--- src/rtl/fetch_pc_unit.sv ---
// Fetch-stage PC register with next-PC selection for branches, jumps,
// exception entry and eret, plus the branch-likely delay-slot annul.
module fetch_pc_unit #(
  parameter int                ADDR_W   = 32,
  parameter logic [ADDR_W-1:0] RESET_PC = 32'h0000_3000,
  parameter logic [ADDR_W-1:0] EXC_PC   = 32'h0000_4180
) (
  input  logic              clk,
  input  logic              reset,
  input  logic              stall_i,
  input  logic [3:0]        npc_op,
  input  logic [ADDR_W-1:0] d_pc,
  input  logic [25:0]       imm26,
  input  logic [ADDR_W-1:0] rs_val,
  input  logic [ADDR_W-1:0] rt_val,
  input  logic              exc_req,
  input  logic              eret_req,
  input  logic [ADDR_W-1:0] epc,
  output logic [ADDR_W-1:0] pc_o,
  output logic              flush_d_o,
  output logic              taken_o,
  output logic              misalign_o
);

  localparam logic [3:0] OP_BEQ  = 4'd1;
  localparam logic [3:0] OP_BNE  = 4'd2;
  localparam logic [3:0] OP_BLEZ = 4'd3;
  localparam logic [3:0] OP_BGTZ = 4'd4;
  localparam logic [3:0] OP_BLTZ = 4'd5;
  localparam logic [3:0] OP_BGEZ = 4'd6;
  localparam logic [3:0] OP_J    = 4'd7;
  localparam logic [3:0] OP_JR   = 4'd8;
  localparam logic [3:0] OP_BEQL = 4'd9;
  localparam logic [3:0] OP_BNEL = 4'd10;

  localparam logic [ADDR_W-1:0] PC_STEP   = ADDR_W'(32'd4);
  localparam logic              RESET_MIS = |RESET_PC[1:0];

  logic [ADDR_W-1:0] r_pc;
  logic              r_misalign;
  logic [ADDR_W-1:0] w_boff;
  logic [ADDR_W-1:0] w_btgt;
  logic [ADDR_W-1:0] w_jtgt;
  logic [ADDR_W-1:0] w_tgt;
  logic [ADDR_W-1:0] w_npc;
  logic              w_rs_neg;
  logic              w_rs_zero;
  logic              w_eq;
  logic              w_cond;
  logic              w_likely;
  logic              w_taken;
  logic              w_flush;

  // Branch condition and target for the instruction currently in D.
  always_comb begin
    w_boff    = {{(ADDR_W-18){imm26[15]}}, imm26[15:0], 2'b00};
    w_btgt    = d_pc + PC_STEP + w_boff;
    w_jtgt    = {d_pc[ADDR_W-1:28], imm26, 2'b00};
    w_rs_neg  = rs_val[ADDR_W-1];
    w_rs_zero = (rs_val == {ADDR_W{1'b0}});
    w_eq      = (rs_val == rt_val);
    w_cond    = 1'b0;
    w_likely  = 1'b0;
    w_tgt     = w_btgt;
    case (npc_op)
      OP_BEQ:  w_cond = w_eq;
      OP_BNE:  w_cond = ~w_eq;
      OP_BLEZ: w_cond = w_rs_neg | w_rs_zero;
      OP_BGTZ: w_cond = ~w_rs_neg & ~w_rs_zero;
      OP_BLTZ: w_cond = w_rs_neg;
      OP_BGEZ: w_cond = ~w_rs_neg;
      OP_J: begin
        w_cond = 1'b1;
        w_tgt  = w_jtgt;
      end
      OP_JR: begin
        w_cond = 1'b1;
        w_tgt  = rs_val;
      end
      OP_BEQL: begin
        w_cond   = w_eq;
        w_likely = 1'b1;
      end
      OP_BNEL: begin
        w_cond   = ~w_eq;
        w_likely = 1'b1;
      end
      default: w_cond = 1'b0;
    endcase
  end

  // Redirect priority: exception, eret, stall hold, taken transfer, sequential.
  always_comb begin
    w_taken = ~reset & w_cond & ~stall_i & ~exc_req & ~eret_req;
    w_flush = ~reset & (exc_req | eret_req | (w_likely & ~w_cond & ~stall_i));
    if (exc_req) begin
      w_npc = EXC_PC;
    end else if (eret_req) begin
      w_npc = epc;
    end else if (stall_i) begin
      w_npc = r_pc;
    end else if (w_taken) begin
      w_npc = w_tgt;
    end else begin
      w_npc = r_pc + PC_STEP;
    end
  end

  // PC register; misalign is registered alongside so it always tracks pc_o.
  always_ff @(posedge clk or posedge reset) begin
    if (reset) begin
      r_pc       <= RESET_PC;
      r_misalign <= RESET_MIS;
    end else begin
      r_pc       <= w_npc;
      r_misalign <= |w_npc[1:0];
    end
  end

  assign pc_o       = r_pc;
  assign misalign_o = r_misalign;
  assign taken_o    = w_taken;
  assign flush_d_o  = w_flush;

endmodule

--- config.mk ---
export PLATFORM = ihp-sg13g2
export DESIGN_NAME = fetch_pc_unit
export DESIGN_NICKNAME = d
export VERILOG_FILES = /design/src/rtl/fetch_pc_unit.sv
export SDC_FILE = /design/constraint.sdc
export NUM_CORES = 1
export LEC_CHECK = 0
export ABC_AREA = 1
export BUFFER_PORTS_ARGS = -buffer_cell sg13g2_buf_2
export CORE_ASPECT_RATIO = 1.2
export CORE_MARGIN = 20
export CORE_UTILIZATION = 25
export DETAILED_ROUTE_END_ITERATION = 10
export SLEW_MARGIN = 0
export SYNTH_ARGS = -nofsm -noshare
export SYNTH_HDL_FRONTEND = slang
export SYNTH_SLANG_ARGS = --single-unit
--- constraint.sdc ---
create_clock -name clk -period 4.4 [get_ports clk]
set_clock_uncertainty 0.2 [all_clocks]
set_input_delay 0.44 -clock clk [delete_from_list [all_inputs] [get_ports clk]]
set_output_delay 0.44 -clock clk [all_outputs]
set_load 0.02 [all_outputs]
# Word level (Yosys, flattened, before mapping)
# Index checks and enable logic that the tools add are counted.
# classes
add_sub_neg,3
bitwise_logic,19
reduce_logical,6
n_eq_ne,12
mux,7
# op_table
cell,n
two-way mux 32 bit,4
"adder 32 x 3 -> 32 bit, second input constant",2
one-hot mux 32 bit (2 select lines),1
adder 32 bit,1
== test 32 bit,1
zero test 32 bit,1
"== test 4 x 3 -> 1 bit, second input constant",4
"== test 4 bit, second input constant",3
OR reduction 2 bit,5
AND 1 bit,8
"== test 4 x 2 -> 1 bit, second input constant",2
NOT 1 bit,8
one-hot mux 1 bit (7 select lines),1
"== test 4 x 1 -> 1 bit, second input constant",1
"!= test 3 x 1 -> 1 bit, second input constant",1
OR 1 bit,3
two-way mux 1 bit,1
# totals
input_bits,163
ff_bits,33
wordCells,50
out_inout_bits,35

# Depth between registers and ports, before layout
# Gate-level depths: netlist of the first run.
# depth
depth_word,13
depth_mapped,40
mapped_depth_nobuf,40

# Worst setup path before layout of the first run
# No wires, ideal clock.
# synth_path
kind,register to register
start,"register r_pc[2], in the netlist pc_o[2]"
end,"register r_pc[31], in the netlist pc_o[31]"
period_less_slack_ps,3018
arrival_ps,2693
setup_slack_ps,1382
required_time_ps,4075
stages_incl_launch_ff,41
setup_time_ps,125
cell_sequence,dfrbpq_1 -> nand3_1 -> inv_2 -> nand2_1 -> inv_2 -> nand2_2 -> nor3_2 -> nand2_2 -> nor2_2 -> nand2_2 -> nor2_2 -> inv_2 -> nor2_2 -> inv_2 -> nor2_2 -> inv_2 -> nor2_2 -> inv_2 -> [... 5 more ...] -> inv_2 -> nor2_2 -> nand2_2 -> nor2b_2 -> nand2_2 -> nor2b_2 -> nand2_2 -> nor2b_2 -> nand2_2 -> nor2_2 -> nand2_2 -> nor2_2 -> nand2_2 -> and2_1 -> nor3_2 -> nor2_1 -> nand2_1 -> nand3_1
# synth_between
elab_chain_len,5
# synth_rtl
element,line_no,text
start: declaration,39,logic [ADDR_W-1:0] r_pc;
start signal: assignment,115,r_pc <= w_npc;
adder 32 x 3 -> 32 bit,105,w_npc = r_pc + PC_STEP;
two-way mux 32 bit,102,end else if (w_taken) begin
two-way mux 32 bit,100,end else if (stall_i) begin
two-way mux 32 bit,98,end else if (eret_req) begin
two-way mux 32 bit,96,if (exc_req) begin
# No other way between the ends. The select of a mux whose other input is x is not followed.
# A chain may end at the register's enable or synchronous reset.

# Worst setup path in the final report of the first run
# Same ends and word-level chain as after synthesis.

==> metrics.cfg, run 1 <==
[sta]
max_slew_margin=0.851
fin_crit_ns=3.40
fanout_violations=0
fin_tns_setup_ns=0
holdWs_ns=0.132
max_freq_mhz=295
worst_pin_slew_ns=0.373
setup_ws_ns=1.00
period_share=0.772
maxSlewViolCount=0
finalSetupViolations=0
rsz0062_at_grt=no
final-hold-violation-count=0

[worst_setup_path]
reg2reg_depth=40
worst-path-max-fanout=6
r2r-start=pc_o[2]
reg2reg_to=pc_o[31]
slowest_delay_ns=0.24
cpMaxStageDelayCell=dfrbpq_1
cp-startpoint=pc_o[2]
worst-setup-path-type=reg2reg
critPathMostFrequentCell=nor2_2
reg2reg_slack_ns=1.00
cp-endpoint=pc_o[31]
start_kind=flip-flop
end_kind=flip-flop
critPathArrivalTime_ns=3.25
required_ns=4.25

[yosys]
synth_cell_types=31
syn_nets=884
synth_seq_cells=33
synth_area_um2=7960
yosysTopAreaCell=dfrbpq_1
syn_avg_cell_area_um2=11.0
ys_seq_area_frac=0.203
netlist_instances=721
ys_warn_count=1
ys_top_cells_by_area=dfrbpq_1 20%, nand2_1 12%, xor2_1 7.8%, xnor2_1 6.8%, o21ai_1 6.0%
synth_top_area_frac=0.203

[place]
placed_cells=931
detailedPlace.worstSlack_ns=1.04
gp_congestion=0.618
place_hpwl_mm=25.5
place.port_buffers=197

[clock_network]
cts_buffer_depth=2
clk_pin_slew_ns=0.03
postCtsSetupBuffers=0
cts_root_buffer=buf_8
clock-sinks=33
cts_tree=done
ctsResizeCount=0
cts_buffers=9
clk_latency_ns=0.17
ctsHtreeMaxLevel=3
cts_hold_buf=0

[global_route]
grt_usage=0.0784
grt_max_degree=9
busiest_layer=Metal2
grt_pass1_vias=5530
grt_pass1_wl_mm=40.9
antenna_found_initial=0
grt_util_metal2=0.208
metal3_usage=0.115
overflow=0
grt_use_metal4=0.00150

[drt]
detail-route-antenna-nets=0
wirelength_metal2_mm=15.7
first_pass_iters=5
vias=5564
drc=0
wl_metal4_mm=1.14
drtIter0Drc=275
wl_per_cell_um=30.4
routed_wl_mm=28.8
vias_per_cell=5.88
metal3_wirelength_mm=12.0

[power_and_ir_drop]
ir_drop_mv=3.17
p_per_area_nw_per_um2=100
p_leak_uw=1.31

[flow_run]
cap_violations=0

[die]
io_pins=198
dieArea_um2=47800
die_h_um=235
rows=50
taps=0
start_util=0.260
die_x_um=203
core_area_um2=30700

[final_layout]
antenna_cells=0
stdcell_count=947
layout.nets=1105
fin_util=0.328
syn_to_final_growth_pct=26.4
drive_gt1_frac=0.257

[status]
outcome=finished, final reports clean

[hold_path]
hp-class=reg2reg

-- through the flow --
stage                     area [µm²]  power, µW
after floorplan                 7960        623
after global placement          9810        751
after detailed placement        9810        755
after CTS                      10100       1010
after global routing           10100       1060
final                          10100       1010
-- sequential cells by signal (all words and copies together), names as in the netlist --
name	count
misalign_o	1
pc_o	32
-- worst max-delay path, delay by kind of cell, from the launching register on --
kind	cells	cell delay [ns]
AND/OR/NAND/NOR	31	2.42
buffers and inverters	9	0.38
flip-flops	1	0.24
-- synthesized netlist by cell type --
cell and instances:
nand2_1 133, a221oi_1 9, a21o_1 12, xor2_1 43, nor2b_1 10, nor3_2 2, dfrbpq_1 33, a21oi_1 47
xnor2_1 37, dlygate4sd2_1 2, nand3_1 45, nand3b_1 6, or4_1 1, nand4_1 15, and2_1 7, inv_1 75
buf_8 1, nor2_1 58, buf_1 18, nand2_2 9, nor3_1 8, a22oi_1 41, nor2_2 11, inv_2 10
nor2b_2 3, o21ai_1 53, nor4_1 12, inv_4 1, or2_2 1, or2_1 1, nand2b_1 17
-- where the power goes --
part / internal (µW) / switching, µW
registers: 430 / 14.5
logic: 133 / 175
clock network: 155 / 96.7
-- cells in the final DEF, fill, tap and decap left out --
cell type / count
inv_2: 10
xnor2_1: 37
nand3b_1: 6
or4_1: 1
inv_1: 82
a221oi_1: 9
nand2_1: 133
nor4_1: 12
buf_2: 197
or2_1: 1
nor2b_2: 3
and2_1: 7
nor3_2: 2
nand3_1: 45
nor2_2: 11
nor2b_1: 10
a21o_1: 12
xor2_1: 43
nand2_2: 9
buf_8: 9
nand2b_1: 17
o21ai_1: 53
inv_4: 1
nand4_1: 15
buf_1: 34
a21oi_1: 47
a22oi_1: 41
nor3_1: 8
nor2_1: 58
or2_2: 1
dfrbpq_1: 33
-- how the worst min path moves through the flow --
stage	from	endpoint	slack, ns	cells after the start
floorplan	pc_o[4]	pc_o[4]	0.15	2
global placement	pc_o[4]	pc_o[4]	0.11	2
detailed placement	pc_o[4]	pc_o[4]	0.12	2
CTS	pc_o[4]	pc_o[4]	0.12	2
global route	pc_o[4]	pc_o[4]	0.14	2
finish	pc_o[5]	pc_o[5]	0.13	2
-- layer usage --
layer | share of wire | vias up
Metal5 | 0 | -
Metal4 | 0.039 | 0
Metal3 | 0.42 | 125
Metal2 | 0.55 | 2554
Metal1 | - | 2885
-- area by class of cell --
| class | count | area, µm² |
|---|---|---|
| fill | 2220 | 20600 |
| multi-input combinational | 581 | 5670 |
| timing repair buffer | 231 | 2030 |
| sequential | 33 | 1620 |
| inverter | 86 | 492 |
| clock buffer | 9 | 212 |
| clock inverter | 7 | 38.1 |
-- logic make-up after synthesis --
| kind of cell | after synthesis | synth area share |
|---|---|---|
| buffers and inverters | 107 | 0.0848 |
| XOR/XNOR | 80 | 0.146 |
| flip-flops | 33 | 0.203 |
| AO/OA/AOI/OAI | 162 | 0.205 |
| AND/OR/NAND/NOR | 339 | 0.361 |
No activity file was read; power rests on OpenSTA's default activity.
==> run 2, diff against run 1 <==
- ABC_AREA: 1 -> 0
- clock period: 4.4 -> 3.4 ns (I/O delays scaled with it)
==> metrics.cfg, run 2 <==
[status]
outcome=finished, final reports clean  ; unchanged

[yosys]
synth_ff_type=dfrbpq_1  ; unchanged
ys_warn_count=1  ; unchanged
yosys-mux-area-fraction=0.0143  ; was 0
netlist_instances=776  ; was 721
synth_cell_types=36  ; was 31
yosysTopAreaCell=dfrbpq_1  ; unchanged
synth_simple_gate_area_frac=0.316  ; was 0.361
synth_comb_area_leader=simple AND/OR/NAND/NOR gates  ; unchanged
ys_top_cells_by_area=dfrbpq_1 18%, xnor2_1 10%, o21ai_1 8.5%, a21oi_1 6.9%, nor2_1 6.4%  ; was dfrbpq_1 20%, nand2_1 12%, xor2_1 7.8%, xnor2_1 6.8%, o21ai_1 6.0%
synth_xor_area_frac=0.126  ; was 0.146
post-synth-top-count-cell=o21ai_1  ; was nand2_1
synth_area_um2=9000  ; was 7960 µm²
synth_commonest_cells=84 x o21ai_1, 79 x nor2_1, 68 x a21oi_1, 66 x nand2_1, 62 x xnor2_1  ; was 133 x nand2_1, 75 x inv_1, 58 x nor2_1, 53 x o21ai_1, 47 x a21oi_1
synth_seq_cells=33  ; unchanged
ys_seq_area_frac=0.180  ; was 0.203
syn_avg_cell_area_um2=11.6  ; was 11.0 µm²
synth_compound_area_frac=0.265  ; was 0.205
synth_top_area_frac=0.180  ; was 0.203
syn_nets=939  ; was 884

[clock_network]
cts_root_buffer=buf_8  ; unchanged
ctsHtreeMaxLevel=3  ; unchanged
clk_pin_slew_ns=0.03  ; about the same
postCtsSetupBuffers=0  ; unchanged
cts_buffers=9  ; unchanged
cts_buffer_depth=2  ; unchanged
cts_tree=done  ; unchanged
clock-sinks=33  ; unchanged
ctsResizeCount=0  ; unchanged
clk_latency_ns=0.17  ; about the same
cts_hold_buf=0  ; unchanged

[global_route]
grt_usage=0.0831  ; was 0.0784
antenna_found_initial=0  ; unchanged
grt_max_degree=9  ; unchanged
grt_pass1_vias=6193  ; was 5530
overflow=0  ; unchanged
grt_pass1_wl_mm=47.7  ; was 40.9 mm

[power_and_ir_drop]
pwr-share-clk=0.235  ; was 0.251
p_leak_uw=1.56  ; was 1.31 µW
intPower_uw=953  ; was 718 µW
ir_drop_mv=1.84  ; was 3.17 mV
power_switching_uw=410  ; was 287 µW
p_comb_frac=0.333  ; was 0.306
power_frac_seq=0.432  ; was 0.442
p_per_area_nw_per_um2=128  ; was 100 nW/µm²
swShare=0.300  ; was 0.285

[worst_setup_path]
worst-path-max-fanout=8  ; was 6
worst-setup-path-type=in2reg  ; was reg2reg
required_ns=3.25  ; was 4.25 ns
cp-startpoint=rs_val[20]  ; was pc_o[2]
reg2reg_depth=12  ; was 40
reg2reg_slack_ns=0.78  ; was 1.00 ns
end_kind=flip-flop  ; unchanged
reg2reg_to=pc_o[30]  ; was pc_o[31]
r2r-start=pc_o[2]  ; unchanged
critPathArrivalTime_ns=2.49  ; was 3.25 ns
start_kind=input port  ; was flip-flop
cp-endpoint=pc_o[15]  ; was pc_o[31]

[hold_path]
hp-class=in2reg  ; was reg2reg

[sta]
worst_pin_slew_ns=0.583  ; was 0.373 ns
fin_crit_ns=2.64
fin_tns_setup_ns=0  ; unchanged
maxSlewViolCount=0  ; unchanged
rsz0062_at_grt=no  ; unchanged
setup_ws_ns=0.761  ; was 1.00 ns
finalSetupViolations=0  ; unchanged
final-hold-violation-count=0  ; unchanged
period_share=0.776
max_freq_mhz=379
fanout_violations=0  ; unchanged
max_slew_margin=0.767  ; was 0.851

[drt]
drtIter0Drc=491  ; was 275
wl_per_cell_um=34.9  ; was 30.4 µm
first_pass_iters=5  ; unchanged
vias_per_cell=6.70  ; was 5.88
routed_wl_mm=33.8  ; was 28.8 mm
detail-route-antenna-nets=0  ; unchanged
vias=6486  ; was 5564
drc=0  ; unchanged

[final_layout]
fillers=2546  ; was 2220
final_common_cell=buf_2  ; unchanged
syn_to_final_growth_pct=18.3  ; was 26.4%
multi_input_area_um2=6490  ; was 5670 µm²
largest_register_ffs=32  ; unchanged
regArea_um2=1620  ; unchanged
drive_gt1_frac=0.224  ; was 0.257
final_cell_mix=197 x buf_2, 84 x o21ai_1, 79 x nor2_1  ; was 197 x buf_2, 133 x nand2_1, 82 x inv_1
antenna_cells=0  ; unchanged
layout.nets=1126  ; was 1105

[place]
detailedPlace.worstSlack_ns=0.603  ; was 1.04 ns
place_hpwl_mm=29.9  ; was 25.5 mm
place.port_buffers=197  ; unchanged
gp_congestion=0.547  ; was 0.618

[die]
taps=0  ; unchanged
die_x_um=213  ; was 203 µm
core_area_um2=35300  ; was 30700 µm²
start_util=0.255  ; was 0.260
io_pins=198  ; unchanged
rows=54  ; was 50
die_h_um=248  ; was 235 µm
dieArea_um2=52900  ; was 47800 µm²

[flow_run]
cap_violations=0  ; unchanged

run 2: cell types whose count changed in the layout (fill, tap and decap cells not counted), sizes merged, moves of 10 or more:
| cell | before | now |
|---|---|---|
| o21ai | 53 | 84 |
| nand3 | 45 | 27 |
| nor3 | 10 | 29 |
| a221oi | 9 | 30 |
| inv | 93 | 42 |
| xor2 | 43 | 16 |
| nor2 | 69 | 81 |
| a21oi | 47 | 68 |
| and2 | 7 | 29 |
| xnor2 | 37 | 62 |
| buf | 240 | 250 |
| nand2 | 142 | 68 |
run 2: cell type report:
type / count / share of cell area
multi-input combinational: 643 / 0.609
timing repair buffer: 241 / 0.198
sequential: 33 / 0.152
clock buffer: 9 / 0.0199
inverter: 35 / 0.0179
clock inverter: 7 / 0.00358
run 2: metal layers:
metal | wire [µm] | vias to the layer above | GRT usage
Metal1 | - | 3137 | -
Metal2 | 17000 | 3023 | 0.217
Metal3 | 14300 | 322 | 0.124
Metal4 | 2440 | 4 | 0.00184
Metal5 | 34 | - | 0
run 2: power by group through the flow:
stage	Combinational [µW]	Sequential (µW)	Clock (µW)
2_1_floorplan	264	603	0
3_3_place_gp	450	593	0
3_5_place_dp	453	594	0
4_1_cts	454	590	323
5_1_grt	500	594	340
6_report	454	590	321
run 2: worst min path at each step:
stage              from  endpoint  slack [ns]  cells past startpoint
4_1_cts         epc[12]  pc_o[12]        0.12                      2
3_3_place_gp   pc_o[25]  pc_o[25]        0.12                      2
5_1_grt         epc[12]  pc_o[12]        0.12                      2
3_5_place_dp   pc_o[25]  pc_o[25]        0.12                      2
2_1_floorplan  pc_o[12]  pc_o[12]        0.11                      2
6_report        epc[12]  pc_o[12]        0.13                      2
run 2: critical path, stage by stage:
cell and delay, ns:
buf_2 0.07, nor4_1 0.32, nand4_1 0.18, o21ai_1 0.16, a21o_1 0.15, a22oi_1 0.07, a21o_1 0.20, buf_1 0.16
nand2_1 0.10, buf_1 0.18, buf_1 0.22, o21ai_1 0.10, a221oi_1 0.16, o21ai_1 0.07
run 2: metrics by stage:
step / hold slack, ns / std cells / power (µW) / cell area [µm²] / utilization
6_report: 0.125 / 968 / 1370 / 10700 / 0.302
5_1_grt: 0.118 / 968 / 1430 / 10700 / 0.302
4_1_cts: 0.117 / 968 / 1370 / 10700 / 0.302
3_5_place_dp: 0.125 / 952 / 1050 / 10400 / 0.295
3_3_place_gp: 0.117 / 952 / 1040 / 10400 / 0.295
2_1_floorplan: 0.111 / 776 / 866 / 9000 / -
run 2: cell families (layout without fill, tap and decap cells):
kind of cell    after synthesis  count (layout)
simple gates                325             325
flops                        33              33
mux                           7               7
compound gates              233             233
buf+inv                     100             292
xor+xnor                     78              78
==> run 3, diff against run 2 <==
- clock period: 3.4 -> 2.62 ns (I/O delays scaled with it)
==> metrics.cfg, run 3 (synthesis results as in run 2) <==
[worst_setup_path]
end_kind=flip-flop  ; unchanged
worst-setup-path-type=reg2reg  ; was in2reg
critPathArrivalTime_ns=2.27  ; was 2.49 ns
start_kind=flip-flop  ; was input port
required_ns=2.46  ; was 3.25 ns
worst-path-max-fanout=7  ; was 8

[sta]
rsz0062_at_grt=no  ; unchanged
fanout_violations=0  ; unchanged
max_freq_mhz=412
maxSlewViolCount=0  ; unchanged
finalSetupViolations=0  ; unchanged
fin_tns_setup_ns=0  ; unchanged
max_slew_margin=0.835  ; was 0.767
worst_pin_slew_ns=0.413  ; was 0.583 ns
fin_crit_ns=2.43
holdWs_ns=0.0372  ; was 0.125 ns
final-hold-violation-count=0  ; unchanged
period_share=0.927

[drt]
wl_per_cell_um=35.0  ; was 34.9 µm
drc=0  ; unchanged
vias_per_cell=6.76  ; was 6.70
drtIter0Drc=541  ; was 491
wl_metal4_mm=2.75  ; was 2.44 mm
wirelength_metal2_mm=16.8  ; was 17.0 mm
first_pass_iters=5  ; unchanged
vias=6611  ; was 6486
detail-route-antenna-nets=0  ; unchanged
metal3_wirelength_mm=14.6  ; was 14.3 mm
routed_wl_mm=34.2  ; was 33.8 mm

[die]
die_h_um=248  ; unchanged
dieArea_um2=52900  ; unchanged
rows=54  ; unchanged
die_x_um=213  ; unchanged
taps=0  ; unchanged
io_pins=198  ; unchanged
start_util=0.255  ; unchanged
core_area_um2=35300  ; unchanged

[clock_network]
cts_buffer_depth=2  ; unchanged
cts_root_buffer=buf_8  ; unchanged
cts_hold_buf=0  ; unchanged
clock-sinks=33  ; unchanged
cts_tree=done  ; unchanged
clk_pin_slew_ns=0.03  ; about the same
cts_buffers=9  ; unchanged
ctsHtreeMaxLevel=3  ; unchanged
ctsResizeCount=0  ; unchanged
clk_latency_ns=0.17  ; about the same
postCtsSetupBuffers=0  ; unchanged

[global_route]
grt_pass1_wl_mm=47.6  ; was 47.7 mm
antenna_found_initial=0  ; unchanged
grt_max_degree=9  ; unchanged
overflow=0  ; unchanged
grt_usage=0.0833  ; was 0.0831
grt_pass1_vias=6186  ; was 6193

[place]
placed_cells=962  ; was 952
place_hpwl_mm=30.1  ; was 29.9 mm
place.port_buffers=197  ; unchanged
gp_congestion=0.549  ; was 0.547

[power_and_ir_drop]
intPower_uw=1240  ; was 953 µW
p_comb_frac=0.334  ; was 0.333
finalPower_uw=1780  ; was 1370 µW
power_switching_uw=539  ; was 410 µW
pwr-share-clk=0.235  ; about the same
p_per_area_nw_per_um2=166  ; was 128 nW/µm²
ir_drop_mv=5.16  ; was 1.84 mV
power_frac_seq=0.431  ; was 0.432
swShare=0.303  ; was 0.300
p_leak_uw=1.56  ; about the same

[hold_path]
hp-class=in2reg  ; unchanged

[final_layout]
syn_to_final_growth_pct=19.3  ; was 18.3%
layout.nets=1136  ; was 1126
fillers=2537  ; was 2546
final_cell_mix=200 x buf_2, 84 x o21ai_1, 79 x nor2_1  ; was 197 x buf_2, 84 x o21ai_1, 79 x nor2_1
stdcell_count=978  ; was 968
largest_register_ffs=32  ; unchanged
final_common_cell=buf_2  ; unchanged
drive_gt1_frac=0.226  ; was 0.224
antenna_cells=0  ; unchanged

[flow_run]
cap_violations=0  ; unchanged

[status]
outcome=finished, final reports clean  ; unchanged

[run 3: cell types whose count changed in the layout (fill, tap and decap cells not counted)]
cell,change
nor4_2,+1
buf_1,+7
nor4_1,-1
buf_2,+3
[run 3: stage by stage]
stage / setup WS (ns) / utilization / instance area, µm²
after global placement: 0.0697 / 0.297 / 10500
final: 0.190 / 0.305 / 10700
after global routing: 0.00791 / 0.305 / 10700
after CTS: 0.110 / 0.304 / 10700
after floorplan: 0.359 / - / 9000
after detailed placement: 0.0368 / 0.297 / 10500
[run 3: critical path, stage by stage, from the launching register on]
cell      delay, ns
dfrbpq_1       0.25
and3_1         0.23
nand4_1        0.25
nor4_2         0.25
and4_2         0.24
and2_1         0.13
and3_1         0.17
and2_1         0.15
nand3_1        0.14
xnor2_1        0.13
o21ai_1        0.10
a22oi_1        0.07
[run 3: power groups by stage]
stage	registers (µW)	clock network [µW]	logic, µW
after floorplan	782	0	342
after global placement	772	0	588
after detailed placement	773	0	592
after CTS	768	423	594
after global routing	773	440	652
final	767	418	594
[run 3: routing by layer]
layer,part of all wire,global-route usage,vias up
Metal5,0.0015,0,-
Metal4,0.080,0.00501,11
Metal1,-,-,3160
Metal2,0.49,0.215,3104
Metal3,0.43,0.124,336
[run 3: final timing paths]
kind	to	cells after the start	slack, ns	start
hold / removal	pc_o[12]	2	0.04	epc[12]
min in group asynchronous	pc_o[13]	2	0.22	reset
max in group asynchronous	pc_o[22]	4	1.41	reset
setup reg to reg	pc_o[31]	11	0.19	pc_o[2]
hold reg to reg	pc_o[25]	2	0.13	pc_o[25]
setup / recovery	pc_o[31]	11	0.19	pc_o[2]
[run 3: layout make-up]
class | count | area (µm²) | area share
clock inverters | 7 | 38.1 | 0.00355
repair buffers | 251 | 2180 | 0.203
flip-flops and latches | 33 | 1620 | 0.150
inverters | 35 | 191 | 0.0177
multi-input cells | 643 | 6500 | 0.605
clock buffers | 9 | 212 | 0.0198
